File: src/rtl/cpu_irq_sched.sv
// Interrupt and reset scheduler for the three Z80 cores: misc-control latch,
// per-frame IRQs for CPU0/CPU1, twice-per-frame NMI for CPU2, sub-CPU reset sequencing.
module cpu_irq_sched #(
    parameter int IRQ_LINE  = 224,
    parameter int NMI_LINE0 = 64,
    parameter int NMI_LINE1 = 192,
    parameter int NMI_WIDTH = 32,
    parameter int RST_HOLD  = 16
) (
    input  logic       CLK,
    input  logic       RST,
    input  logic       LINE_STB,
    input  logic [8:0] VPOS,
    input  logic       PAUSE,
    input  logic       LWR,
    input  logic [2:0] LAD,
    input  logic       LDI,
    input  logic       ACK0,
    input  logic       ACK1,
    input  logic       NMIACK2,
    output logic       IRQ0,
    output logic       IRQ1,
    output logic       NMI2,
    output logic       RSTSUB,
    output logic [7:0] LATCH
);

    typedef enum logic {N_IDLE, N_PULSE} nmi_state_t;
    typedef enum logic [1:0] {S_HOLD, S_REL_WAIT, S_RUN} sub_state_t;

    logic [7:0] latch_q, latch_d;
    logic       pirq_q, pirq_d, pnmi_q, pnmi_d;
    logic       irq0_q, irq0_d, irq1_q, irq1_d;
    logic       rstsub_q, rstsub_d;
    nmi_state_t nst_q, nst_d;
    sub_state_t sub_q, sub_d;
    logic [7:0] ncnt_q, ncnt_d, scnt_q, scnt_d;

    logic raw_irq, raw_nmi, ev_irq, ev_nmi, nmi_set;

    always_ff @(posedge CLK or posedge RST) begin
        if (RST) begin
            latch_q  <= 8'h00;
            pirq_q   <= 1'b0;
            pnmi_q   <= 1'b0;
            irq0_q   <= 1'b0;
            irq1_q   <= 1'b0;
            rstsub_q <= 1'b1;
            nst_q    <= N_IDLE;
            sub_q    <= S_HOLD;
            ncnt_q   <= 8'd0;
            scnt_q   <= 8'd0;
        end else begin
            latch_q  <= latch_d;
            pirq_q   <= pirq_d;
            pnmi_q   <= pnmi_d;
            irq0_q   <= irq0_d;
            irq1_q   <= irq1_d;
            rstsub_q <= rstsub_d;
            nst_q    <= nst_d;
            sub_q    <= sub_d;
            ncnt_q   <= ncnt_d;
            scnt_q   <= scnt_d;
        end
    end

    always_comb begin
        latch_d = latch_q;
        if (LWR) latch_d[LAD] = LDI;

        raw_irq = LINE_STB && (VPOS == 9'(IRQ_LINE));
        raw_nmi = LINE_STB && ((VPOS == 9'(NMI_LINE0)) || (VPOS == 9'(NMI_LINE1)));

        // Events seen during PAUSE collapse into one pending flag each.
        pirq_d = PAUSE ? (pirq_q || raw_irq) : 1'b0;
        pnmi_d = PAUSE ? (pnmi_q || raw_nmi) : 1'b0;
        ev_irq = !PAUSE && (raw_irq || pirq_q);
        ev_nmi = !PAUSE && (raw_nmi || pnmi_q);

        sub_d  = sub_q;
        scnt_d = scnt_q;
        case (sub_q)
            S_HOLD: if (latch_d[3]) begin
                sub_d  = S_REL_WAIT;
                scnt_d = 8'(RST_HOLD);
            end
            S_REL_WAIT: begin
                if (!latch_d[3])         sub_d = S_HOLD;
                else if (scnt_q == 8'd0) sub_d = S_RUN;
                else                     scnt_d = scnt_q - 8'd1;
            end
            S_RUN:   if (!latch_d[3]) sub_d = S_HOLD;
            default: sub_d = S_HOLD;
        endcase
        rstsub_d = (sub_d != S_RUN);

        // Set uses the pre-write latch; clears track the latch as it is written.
        if (ev_irq && latch_q[0])        irq0_d = 1'b1;
        else if (ACK0 || !latch_d[0])    irq0_d = 1'b0;
        else                             irq0_d = irq0_q;

        if (ev_irq && latch_q[1])        irq1_d = 1'b1;
        else if (ACK1 || !latch_d[1])    irq1_d = 1'b0;
        else                             irq1_d = irq1_q;
        if (rstsub_d) irq1_d = 1'b0;

        nmi_set = ev_nmi && !latch_q[2] && !rstsub_d;
        nst_d   = nst_q;
        ncnt_d  = ncnt_q;
        case (nst_q)
            N_IDLE: if (nmi_set) begin
                nst_d  = N_PULSE;
                ncnt_d = 8'(NMI_WIDTH - 1);
            end
            N_PULSE: begin
                if (nmi_set)
                    ncnt_d = 8'(NMI_WIDTH - 1);
                else if (ncnt_q == 8'd0 || NMIACK2 || latch_d[2] || rstsub_d)
                    nst_d = N_IDLE;
                else
                    ncnt_d = ncnt_q - 8'd1;
            end
            default: nst_d = N_IDLE;
        endcase
    end

    assign IRQ0   = irq0_q;
    assign IRQ1   = irq1_q;
    assign NMI2   = (nst_q == N_PULSE);
    assign RSTSUB = rstsub_q;
    assign LATCH  = latch_q;

endmodule

File: config.mk
export PLATFORM = ihp-sg13g2
export DESIGN_NAME = cpu_irq_sched
export DESIGN_NICKNAME = d
export VERILOG_FILES = /design/src/rtl/cpu_irq_sched.sv
export SDC_FILE = /design/constraint.sdc
export NUM_CORES = 1
export LEC_CHECK = 0
export BUFFER_PORTS_ARGS = -buffer_cell sg13g2_buf_2
export CAP_MARGIN = 20
export CORE_ASPECT_RATIO = 0.9
export CORE_MARGIN = 20
export CORE_UTILIZATION = 40
export CTS_CLUSTER_SIZE = 8
export DETAILED_ROUTE_END_ITERATION = 8
export PLACE_DENSITY = 0.71
export SLEW_MARGIN = 20
export SYNTH_ARGS = -nofsm -noshare
export SYNTH_HDL_FRONTEND = slang
export SYNTH_SLANG_ARGS = --single-unit
File: constraint.sdc
create_clock -name CLK -period 1.55 [get_ports CLK]
set_clock_uncertainty 0.15 [all_clocks]
set_input_delay 0.155 -clock CLK [delete_from_list [all_inputs] [get_ports CLK]]
set_output_delay 0.155 -clock CLK [all_outputs]
set_load 0.005 [all_outputs]
* Word level (Yosys, flattened, before mapping)
Cells that the tools add are included.
Word-level totals: memories kept 0, bits in latches 0, ROM bits 0, output and inout bits 12, bits in writable memories 0, word-level logic and storage cells 85, bits of input ports 21, flip-flop bits (word level) 32
Operators by class: magnitude comparators 2, reduce and logical (&&, ||, !) cells 30, equal/unequal tests 11, add/subtract/negate cells 2, mux-type cells 28, divide/modulo/power cells 0, bitwise logic cells 1, shift-type cells 0, multipliers 0
Operators by type and width (count):
- $mux 8 | 6
- $pmux 8 s2 | 2
- $eq 9x8->1 const B | 2
- $logic_not 8->1 | 2
- $sub 8x1->8 const B | 2
- $mux 1 | 11
- $ne 2x2->1 const B | 5
- $eq 9x7->1 const B | 1
- $logic_and 1x1->1 | 9
- $bwmux 8 | 1
- $logic_or 1x1->1 | 8
- $mux 2 | 4
- $pmux 2 s3 | 1
- $logic_not 1->1 | 5
- $lt 3x4->1 const B | 1
- $mux 4 | 1
- $reduce_and 4->1 | 1
- $reduce_bool 2->1 | 2
- $demux 1 s3 | 1
- $ge 3x1->1 const B | 1
- $ne 3x3->1 const B | 1
- $reduce_bool 3->1 | 1
- $eq 2x1->1 const B | 1
- $eq 2x2->1 const B | 1
- other kinds (4) | 4

* Logic depth before layout (Yosys ltp)
Gate-level depths: netlist (run 1).
depth in word-level cells 13, depth in mapped cells 7, gate-level depth less buffers 6

* Least setup slack after synthesis (run 1)
Ideal clock, no wire load.
kind flip-flop to flip-flop, start register scnt_q[0], end register ncnt_q[6], library setup time 0.117 ns, stages on the path, launching flop included 7, path buffers 0, arrival 1.055 ns, path slack 0.228 ns, required time 1.283 ns, period minus slack after synthesis 1.322 ns, path through dfrbpq_1 > nor4_2 > nand4_1 > a22oi_1 > nand2_2 > nor4_2 > a21o_1
Between the ends: cells in the longest elaborated chain, start to end 9, elaborated cells on any way between the ends 13, those cells by class 3 x eq/ne; 5 x mux; 5 x reduce/logical
Ends and longest elaborated chain:
- start: declaration | line 37 | logic [7:0] ncnt_q, ncnt_d, scnt_q, scnt_d;
- start signal: assignment | line 63 | scnt_q <= scnt_d;
- $logic_not 8->1 * | line 89 | else if (scnt_q == 8'd0) sub_d = S_RUN;
- $mux 2 * | line 89
- $mux 2 * | line 88 | if (!latch_d[3]) sub_d = S_HOLD;
- $pmux 2 s3 * | line 82 | case (sub_q)
- named net sub_d[1] | line 36 | sub_state_t sub_q, sub_d;
- $ne 2x2->1 * | line 95 | rstsub_d = (sub_d != S_RUN);
- $logic_not 1->1 | line 107 | nmi_set = ev_nmi && !latch_q[2] && !rstsub_d;
- $logic_and 1x1->1 | line 107
- $mux 8 (tied with other cells) | line 116 | if (nmi_set)
- $pmux 8 s2 / $reduce_and 2->1 (equally long branches)
- end signal: assignment | line 62 | ncnt_q <= ncnt_d;
- end: declaration | line 37
Mark *: on every way through the listed nets, which the timed path passes. The rest lies on a longest branch. A chain may end at the register's enable or synchronous reset.

* Final worst setup path (run 1)
start register scnt_q[5], end register ncnt_q[6]
The elaborated chain is that of the path after synthesis.

==> results of run 1 <==
[state kept, by name (all words and copies together) (netlist names)]
| name | cells |
|---|---|
| pnmi_q | 1 |
| ncnt_q | 8 |
| LATCH | 8 |
| scnt_q | 8 |
| IRQ0 | 1 |
| pirq_q | 1 |
| RSTSUB | 1 |
| IRQ1 | 1 |
| sub_q | 2 |
| NMI2 | 1 |
[how the worst min path moves through the flow]
stage / slack, ns / cells after the start / to
detailed placement: 0.13 / 2 / LATCH[7]$_DFFE_PP0P_
finish: 0.01 / 4 / pnmi_q$_DFF_PP0_
global route: 0.002 / 4 / pnmi_q$_DFF_PP0_
global placement: 0.13 / 2 / LATCH[7]$_DFFE_PP0P_
CTS: 0.004 / 4 / pnmi_q$_DFF_PP0_
floorplan: 0.09 / 1 / pnmi_q$_DFF_PP0_
[power groups by stage]
stage               logic [uW]  registers [uW]  clock network (uW)
floorplan                  206            1300                   0
global placement           317            1310                   0
detailed placement         325            1310                   0
CTS                        331            1300                 406
global route               363            1300                 439
finish                     328            1300                 394
[per-stage QoR]
| stage | hold WS [ns] | util, % |
|---|---|---|
| after global routing | 0.00164 | 51.5 |
| after CTS | 0.00432 | 51.5 |
| after global placement | 0.127 | 48.8 |
| final | 0.0102 | 51.5 |
| after detailed placement | 0.130 | 48.8 |
| after floorplan | 0.0942 | - |
[area by class of cell]
cell class | instances | area (um2)
Clock buffer | 9 | 131
Fill cell | 402 | 3330
Inverter | 17 | 94.3
Multi-Input combinational cell | 125 | 1300
Sequential cell | 32 | 1570
Timing Repair Buffer | 49 | 441
[worst max-delay path: cells and delay by family (launching register included)]
kind / cells / cell delay (ns)
simple gates: 4 / 0.62
flops: 1 / 0.20
compound gates: 2 / 0.28
[cells in the mapped netlist (2+ instances only)]
library cell,n
a21o_1,9
a21oi_1,12
a221oi_1,2
a22oi_1,5
and2_1,4
dfrbpq_1,32
inv_1,16
mux2_1,9
nand2_1,15
nand2b_1,6
nand3_1,8
nand4_1,3
nor2_1,11
nor2b_1,5
nor3_1,9
nor4_1,4
nor4_2,3
o21ai_1,11
or2_1,2
or3_1,2
[cells by family (layout without fill, tap and decap cells)]
group                  Yosys count  after routing  share of synthesized area (%)
and+or+nand+nor                 77             77                           24.4
DFF                             32             32                           52.7
buffers and inverters           19             75                           3.72
AOI/OAI and AO/OA               39             39                           13.7
muxes                            9              9                           5.49
[layer usage]
metal	wire length (um)	GRT usage, %	share of wire, %
Metal5	0	0	0
Metal4	28	0	0.54
Metal3	2670	8.71	51
Metal2	2530	11.4	48
==> summary.md, run 1 <==
| Metric | Value |
|---|---|
| Sw Ratio | `20.3%` |
| Area leader, netlist | `dfrbpq_1` |
| Vias in the first global route | `1472` |
| Crit path launch | `scnt_q[5]$_DFFE_PP0P_` |
| Chip height | `122 um` |
| Seq/Total Area, Yosys | `52.7%` |
| Clock buffer depth | `2` |
| R2R setup slack | `0.19 ns` |
| Hold Crit Class | `in2reg` |
| Clock Pin Slew Worst Setup and Hold Paths | `0.04 ns` |
| Wirelength per Cell | `22.5 um` |
| Core Area | `0.00686 mm2` |
| Hold Startpoint | `VPOS[5]` |
| Crit path max fanout | `6` |
| Syn_area_per_cell | `16.9 um2` |
| RR Startpoint | `scnt_q[5]$_DFFE_PP0P_` |
| Crit path time final | `1.36 ns` |
| Power per cell area | `572 mW/mm2` |
| VDD IR max | `2580 uV` |
| Required @ worst endpoint | `1.51 ns` |
| Max-Slew Margin vs Limit | `89.9%` |
| Reg2reg end | `ncnt_q[6]$_DFFE_PP0P_` |
| Post-synthesis cell count | `176` |
| Area contributors post-synth | `dfrbpq_1, mux2_1, a21o_1` |
| Layout area overhead | `18.7%` |
| Max-Cap Viols | `0` |
| Synth cell types | `28` |
| Crit path top cell by count | `nor4_2` |
| Yosys reg bits | `32` |
| IO buf count | `32` |
| Critical Path, Cell by Cell | `nor4_2 > nand4_1 > a22oi_1 > nand2_2 > nor4_2 > a21o_1` |
| Startpoint types | `flip-flop` |
| Depth of the CTS H-tree | `3` |
| Synth Warn # | `1` |
| Run status | `finished, final reports clean` |
| Initial antenna violation count | `0` |
| Die area | `0.0159 mm2` |
| Area share of the largest cell type after synthesis | `52.7%` |
| Critical path endpoint category | `flip-flop` |
| Switching pwr | `410 uW` |
| Tap Count | `0` |
| Routability cong. | `0.523` |
| Number of diodes | `0` |
| Max-fanout violation count | `0` |
| Rows | `20` |
| Post-DP HPWL | `4080 um` |
| Syn Nets | `197` |
| Worst path arrival time | `1.32 ns` |
| Placed cell count | `220` |
| Fmax | `735 MHz` |
| Flop pwr share | `64.2%` |
| Final wirelength | `5230 um` |
| Capture point of the worst path | `ncnt_q[6]$_DFFE_PP0P_` |
| DRC | `0` |
| Post_cts resized | `0` |
| Largest net degree at the start of global routing | `9` |
| Layout cell share with drive strength beyond 1 | `20.7%` |
| Non-Filler Instances | `232` |
| Hold Buf Count CTS | `3` |
| TritonCTS buffer count | `9` |
| Finished Cell Area | `0.00353 mm2` |
| First-pass GRT wire length | `8700 um` |
| Final setup viols | `0` |
| Clock Tree Root | `buf_4` |
| Drt first pass iters | `3` |
| Clock sinks | `32` |
| Setup Buffers After CTS | `0` |
| FF-to-FF path depth | `6` |
| Die Wd | `131 um` |
| Internal power | `1610 uW` |
| Slowest cell on crit path | `dfrbpq_1` |
| Main synth FF type | `dfrbpq_1` |
| Gr ovfl total | `0` |
| Fin crit share | `87.7%` |
| Pre-CTS setup slack | `0.136 ns` |
| Post-Syn Area | `0.00297 mm2` |
| Final WS setup | `0.190 ns` |
| Worst Tran Pin Value | `0.253 ns` |
| Initial Util | `43.4%` |
| RSZ-0062 raised after global routing | `false` |
| Via count | `1368` |
| TNS Setup | `0 ns` |
| CTS tree | `done` |
| DR vias/cell | `5.90` |
| Hold Vio Cnt, Final | `0` |
| Overall routing resource usage | `4.93%` |
| Placed inst area | `0.00335 mm2` |
| Critical path class | `reg2reg` |
| Num ports | `33` |
| Clk pwr share | `19.5%` |
| Worst-Skew Late Latency | `0.22 ns` |
| Nets | `255` |
| Leakage | `0.224 uW` |
| Max incr delay on CP | `0.20 ns` |
| Total power | `2020 uW` |
| Antenna viol nets, final | `0` |
| Combinational share of power | `16.3%` |
| DRT iter0 DRCs | `66` |
| Most frequent cells in the layout | `dfrbpq_1, buf_2, inv_1, nand2_1, buf_1` |
| Pins Over Slew Limit | `0` |
Power figures use the tool's default switching activity.
==> run 2, diff against run 1 <==
--- a/config.mk
+++ b/config.mk
@@ -12,7 +12,7 @@
 export CORE_UTILIZATION = 40
 export CTS_CLUSTER_SIZE = 8
 export DETAILED_ROUTE_END_ITERATION = 8
-export PLACE_DENSITY = 0.71
+export PLACE_DENSITY = 0.73
 export SLEW_MARGIN = 20
 export SYNTH_ARGS = -nofsm -noshare
 export SYNTH_HDL_FRONTEND = slang
==> run 2 against run 1 <==
Effect of this change: register-to-register slack worse by 0.03 ns; non-clock buffer count unchanged; setup slack worse by 0.099 ns; first-iteration DRC count up 4.5%; total power down 0.23%; final area about the same; sequential share of layout area about the same; wire length down 2.3%; hold slack better by 0.0038 ns.
==> summary.md, run 2 (same netlist as run 1, synthesis figures left out) <==
| Metric | Value |
|---|---|
| Run status | `finished, final reports clean` |
| Leakage | `0.227 uW` |
| DR vias/cell | `6.10` |
| Routability cong. | `0.552` |
| Hold Vio Cnt, Final | `0` |
| RSZ-0062 raised after global routing | `false` |
| CTS tree | `done` |
| Pins Over Slew Limit | `0` |
| Metal2 Usage GRT | `10.5%` |
| Overall routing resource usage | `4.60%` |
| Rows | `20` |
| Drt first pass iters | `4` |
| Hold Crit Class | `in2reg` |
| TritonCTS buffer count | `9` |
| Number of diodes | `0` |
| Placed inst area | `0.00335 mm2` |
| DRC | `0` |
| Crit path time final | `1.46 ns` |
| Die Wd | `131 um` |
| Fin crit share | `94.1%` |
| Worst-Skew Late Latency | `0.21 ns` |
| Final WS setup | `0.0912 ns` |
| Via count | `1415` |
| Crit path launch | `LDI` |
| Multi-input gate area | `0.00130 mm2` |
| IO buf count | `32` |
| Clock buffer depth | `2` |
| Layout cell share with drive strength beyond 1 | `21.1%` |
| Register area | `0.00157 mm2` |
| Die area | `0.0159 mm2` |
| Critical path class | `in2reg` |
| Clock Pin Slew Worst Setup and Hold Paths | `0.04 ns` |
| Final wirelength | `5110 um` |
| Crit path max fanout | `8` |
| Final setup viols | `0` |
| Nets | `255` |
| Layout area overhead | `18.7%` |
| Pre-CTS setup slack | `0.150 ns` |
| Global Route Metal4 Usage | `0%` |
| Power per cell area | `570 mW/mm2` |
| Core Area | `0.00686 mm2` |
| Max-Cap Viols | `0` |
| Max-Slew Margin vs Limit | `88.4%` |
| VDD IR max | `5380 uV` |
| Setup Buffers After CTS | `0` |
| Chip height | `122 um` |
| Most frequent cells in the layout | `dfrbpq_1, buf_2, inv_1, nand2_1, buf_1` |
| TNS Setup | `0 ns` |
| Clock sinks | `32` |
| Global routing usage on Metal3 | `8.22%` |
| GR peak layer | `Metal2` |
| Max-fanout violation count | `0` |
| Gr ovfl total | `0` |
| DRT iter0 DRCs | `69` |
| Fmax | `685 MHz` |
| Worst Tran Pin Value | `0.291 ns` |
| RR Startpoint | `scnt_q[0]$_DFFE_PP0P_` |
| Largest net degree at the start of global routing | `9` |
| Hold Startpoint | `VPOS[5]` |
| Vias in the first global route | `1419` |
| Post-DP HPWL | `4060 um` |
| Initial antenna violation count | `0` |
| Depth of the CTS H-tree | `3` |
| Initial Util | `43.4%` |
| Finished Cell Area | `0.00353 mm2` |
| Critical path endpoint category | `flip-flop` |
| Worst path arrival time | `1.40 ns` |
| Required @ worst endpoint | `1.49 ns` |
| Fill cell count | `386` |
| Startpoint types | `input port` |
| Tap Count | `0` |
| Clock Tree Root | `buf_4` |
| Num ports | `33` |
| First-pass GRT wire length | `8150 um` |
| Antenna viol nets, final | `0` |
| Wirelength per Cell | `22.0 um` |
[run 2: cell count changes in the layout (fill, tap and decap cells not counted)]
cell    change
mux2_1      -1
mux2_2      +1
[run 2: cell type report]
class                   instances  area share (%)
clock buffers                   9            3.70
inverters                      17            2.67
multi-input cells             125            36.7
flip-flops and latches         32            44.4
repair buffers                 49            12.5
[run 2: repair_timing]
action | in CTS | in global routing
gates resized for setup | 0 | 1
endpoints found under the setup margin | 0 | 2
hold buffers | 3 | 0
endpoints found under the hold margin | 4 | 0
[run 2: report_power, final]
part	internal [uW]	switching (uW)
clock	211	173
sequential	1240	59.0
combinational	158	173
[run 2: through the flow]
step | instances | hold slack (ns) | utilization (%) | total power [uW]
finish | 232 | 0.0140 | 51.5 | 2010
global route | 232 | 0.00566 | 51.5 | 2090
CTS | 232 | 0.00234 | 51.5 | 2020
detailed placement | 220 | 0.130 | 48.8 | 1630
global placement | 220 | 0.123 | 48.8 | 1630
floorplan | 176 | 0.0942 | - | 1500
[run 2: worst paths after layout]
kind	to	slack, ns	cells past startpoint
max	ncnt_q[4]$_DFFE_PP0P_	0.09	8
min	pnmi_q$_DFF_PP0_	0.01	4
max reg2reg	ncnt_q[6]$_DFFE_PP0P_	0.16	6
min reg2reg	pnmi_q$_DFF_PP0_	0.14	2
max in group asynchronous	ncnt_q[0]$_DFFE_PP0P_	0.90	3
min in group asynchronous	ncnt_q[6]$_DFFE_PP0P_	0.09	2
[run 2: worst max-delay path, cell delays in order]
cell	delay, ns
dlygate4sd3_1	0.36
buf_2	0.08
buf_1	0.14
nor3_1	0.14
mux2_2	0.18
nand3_1	0.13
a21o_1	0.14
a21oi_1	0.07
[run 2: layer usage]
metal / wire, um / up-vias
Metal1: - / 761
Metal2: 2470 / 641
Metal3: 2570 / 13
Metal4: 71 / 0
Metal5: 0 / -
==> run 3, diff against run 2 <==
--- a/config.mk
+++ b/config.mk
@@ -12,7 +12,10 @@
 export CORE_UTILIZATION = 40
 export CTS_CLUSTER_SIZE = 8
 export DETAILED_ROUTE_END_ITERATION = 8
+export HOLD_SLACK_MARGIN = 0.06
 export PLACE_DENSITY = 0.73
+export REMOVE_ABC_BUFFERS = 1
+export SKIP_LAST_GASP = 1
 export SLEW_MARGIN = 20
 export SYNTH_ARGS = -nofsm -noshare
 export SYNTH_HDL_FRONTEND = slang
==> run 3 against run 2 <==
Effect of this change: first-iteration DRC count grew 13%; die area did not move; global-route usage is 0.57 points higher; via count is 1.3% higher; setup slack is essentially flat; sequential power is essentially flat; clock-buffer cell count unchanged; sequential share of layout area fell by 1.4 points; largest power group unchanged; non-clock buffer count rose by 10.
==> summary.md, run 3 (same netlist as run 1, synthesis figures left out) <==
| Metric | Value |
|---|---|
| Final wirelength | `5640 um` |
| Crit path time final | `1.46 ns` |
| CTS tree | `done` |
| GR peak layer | `Metal2` |
| VDD IR max | `3670 uV` |
| Max-fanout violation count | `0` |
| FF-to-FF path depth | `7` |
| Leakage | `0.217 uW` |
| Final setup viols | `0` |
| Run status | `finished, final reports clean` |
| Layout area overhead | `22.7%` |
| Clock Pin Slew Worst Setup and Hold Paths | `0.04 ns` |
| Fmax | `686 MHz` |
| Global routing usage on Metal3 | `8.42%` |
| DRT iter0 DRCs | `78` |
| Overall routing resource usage | `5.18%` |
| Initial antenna violation count | `0` |
| Post-DP HPWL | `4110 um` |
| TNS Setup | `0 ns` |
| Crit path max fanout | `6` |
| Routability cong. | `0.507` |
| Slowest cell on crit path | `dlygate4sd3_1` |
| Gr ovfl total | `0` |
| Worst-Skew Late Latency | `0.22 ns` |
| IO buf count | `32` |
| Fill cell count | `395` |
| Hold Path Depth | `4` |
| Vias in the first global route | `1455` |
| Chip height | `122 um` |
| Power per cell area | `559 mW/mm2` |
| Tap Count | `0` |
| Pins Over Slew Limit | `0` |
| Hold Vio Cnt, Final | `0` |
| Global Route Metal4 Usage | `0%` |
| Largest net degree at the start of global routing | `9` |
| TritonCTS buffer count | `9` |
| Clock sinks | `32` |
| Max incr delay on CP | `0.35 ns` |
| Worst Tran Pin Value | `0.325 ns` |
| Finished Cell Area | `0.00365 mm2` |
| Clock buffer depth | `2` |
| Hold Crit Class | `in2reg` |
| Startpoint types | `input port` |
| Worst path arrival time | `1.41 ns` |
| Critical path class | `in2reg` |
| Most common cell after layout, fill and taps aside | `buf_2` |
| Wirelength per Cell | `23.3 um` |
| First-pass GRT wire length | `8960 um` |
| Crit path top cell by count | `buf_2` |
| DRC | `0` |
| Initial Util | `43.4%` |
| Die area | `0.0159 mm2` |
| Required @ worst endpoint | `1.50 ns` |
| Clock Tree Root | `buf_4` |
| Post_cts resized | `0` |
| Critical Path, Cell by Cell | `dlygate4sd3_1 > buf_2 > inv_1 > or3_1 > a22oi_1 > buf_2 > nand2_2 > nor4_2 > a21o_1` |
| Num ports | `33` |
| Critical path endpoint category | `flip-flop` |
| Max-Slew Margin vs Limit | `87.1%` |
| Fin crit share | `94.1%` |
| Placed inst area | `0.00337 mm2` |
| Die Wd | `131 um` |
| Most frequent cells in the layout | `buf_2, dfrbpq_1, buf_1, inv_1, nand2_1` |
| Number of diodes | `0` |
| DR vias/cell | `5.93` |
| Drt first pass iters | `4` |
| Layout cell share with drive strength beyond 1 | `20.2%` |
| Total power | `2040 uW` |
| Max-Cap Viols | `0` |
| Antenna viol nets, final | `0` |
| Via count | `1434` |
| Core Area | `0.00686 mm2` |
| Nets | `265` |
| Metal2 Usage GRT | `13.0%` |
| Rows | `20` |
| RSZ-0062 raised after global routing | `false` |
| Depth of the CTS H-tree | `3` |
## run 3: cell types whose count changed in the layout (fill, tap and decap cells not counted)
cell           change
buf_1              +4
mux2_1             +1
mux2_2             -1
buf_2              +1
dlygate4sd3_1      +5
## run 3: worst paths after layout
path / from / to / slack [ns]
worst min-delay path: VPOS[7] / pirq_q$_DFF_PP0_ / 0.07
min in group asynchronous: RST / RSTSUB$_DFF_PP1_ / 0.37
worst min register to register: pnmi_q$_DFF_PP0_ / pnmi_q$_DFF_PP0_ / 0.14
worst max-delay path: LDI / ncnt_q[6]$_DFFE_PP0P_ / 0.09
worst max register to register: scnt_q[5]$_DFFE_PP0P_ / ncnt_q[6]$_DFFE_PP0P_ / 0.17
max in group asynchronous: RST / LATCH[5]$_DFFE_PP0P_ / 0.38
## run 3: repair_timing
action                                  in CTS  in global routing
hold buffers                                 7                  1
endpoints found under the hold margin        6                  1
endpoints found under the setup margin       0                  4
setup buffers                                0                  2
## run 3: through the flow
stage | util (%) | setup WS [ns] | instances | hold WS, ns
after CTS | 52.7 | 0.0550 | 239 | 0.0680
final | 53.2 | 0.0913 | 242 | 0.0738
after global placement | 49.2 | 0.163 | 223 | 0.125
after global routing | 53.2 | 0.0212 | 242 | 0.0744
after floorplan | - | 0.228 | 174 | 0.0942
after detailed placement | 49.2 | 0.114 | 223 | 0.129
## run 3: critical path: cells and delay by family
kind	cells	cell delay, ns
buffers and inverters	4	0.60
and+or+nand+nor	3	0.44
AOI/OAI and AO/OA	2	0.21
## run 3: cell type report
class	instances	area (um2)	share of cell area, %
flip-flops and latches	32	1570	43.0
multi-input cells	125	1300	35.5
repair buffers	59	561	15.4
clock buffers	9	131	3.58
inverters	17	94.3	2.59
## run 3: per-layer routing
layer   routed length (um)  vias to the layer above  part of all wire, %
Metal5                   0                        -                    0
Metal4                  42                        0                 0.74
Metal1                   -                      778                    -
Metal2                2950                      649                   52
Metal3                2650                        7                   47
## run 3: report_power, final
| part | switching (uW) | internal (uW) | total, uW |
|---|---|---|---|
| registers | 53.4 | 1240 | 1290 |
| logic | 177 | 171 | 349 |
| clock network | 188 | 212 | 399 |
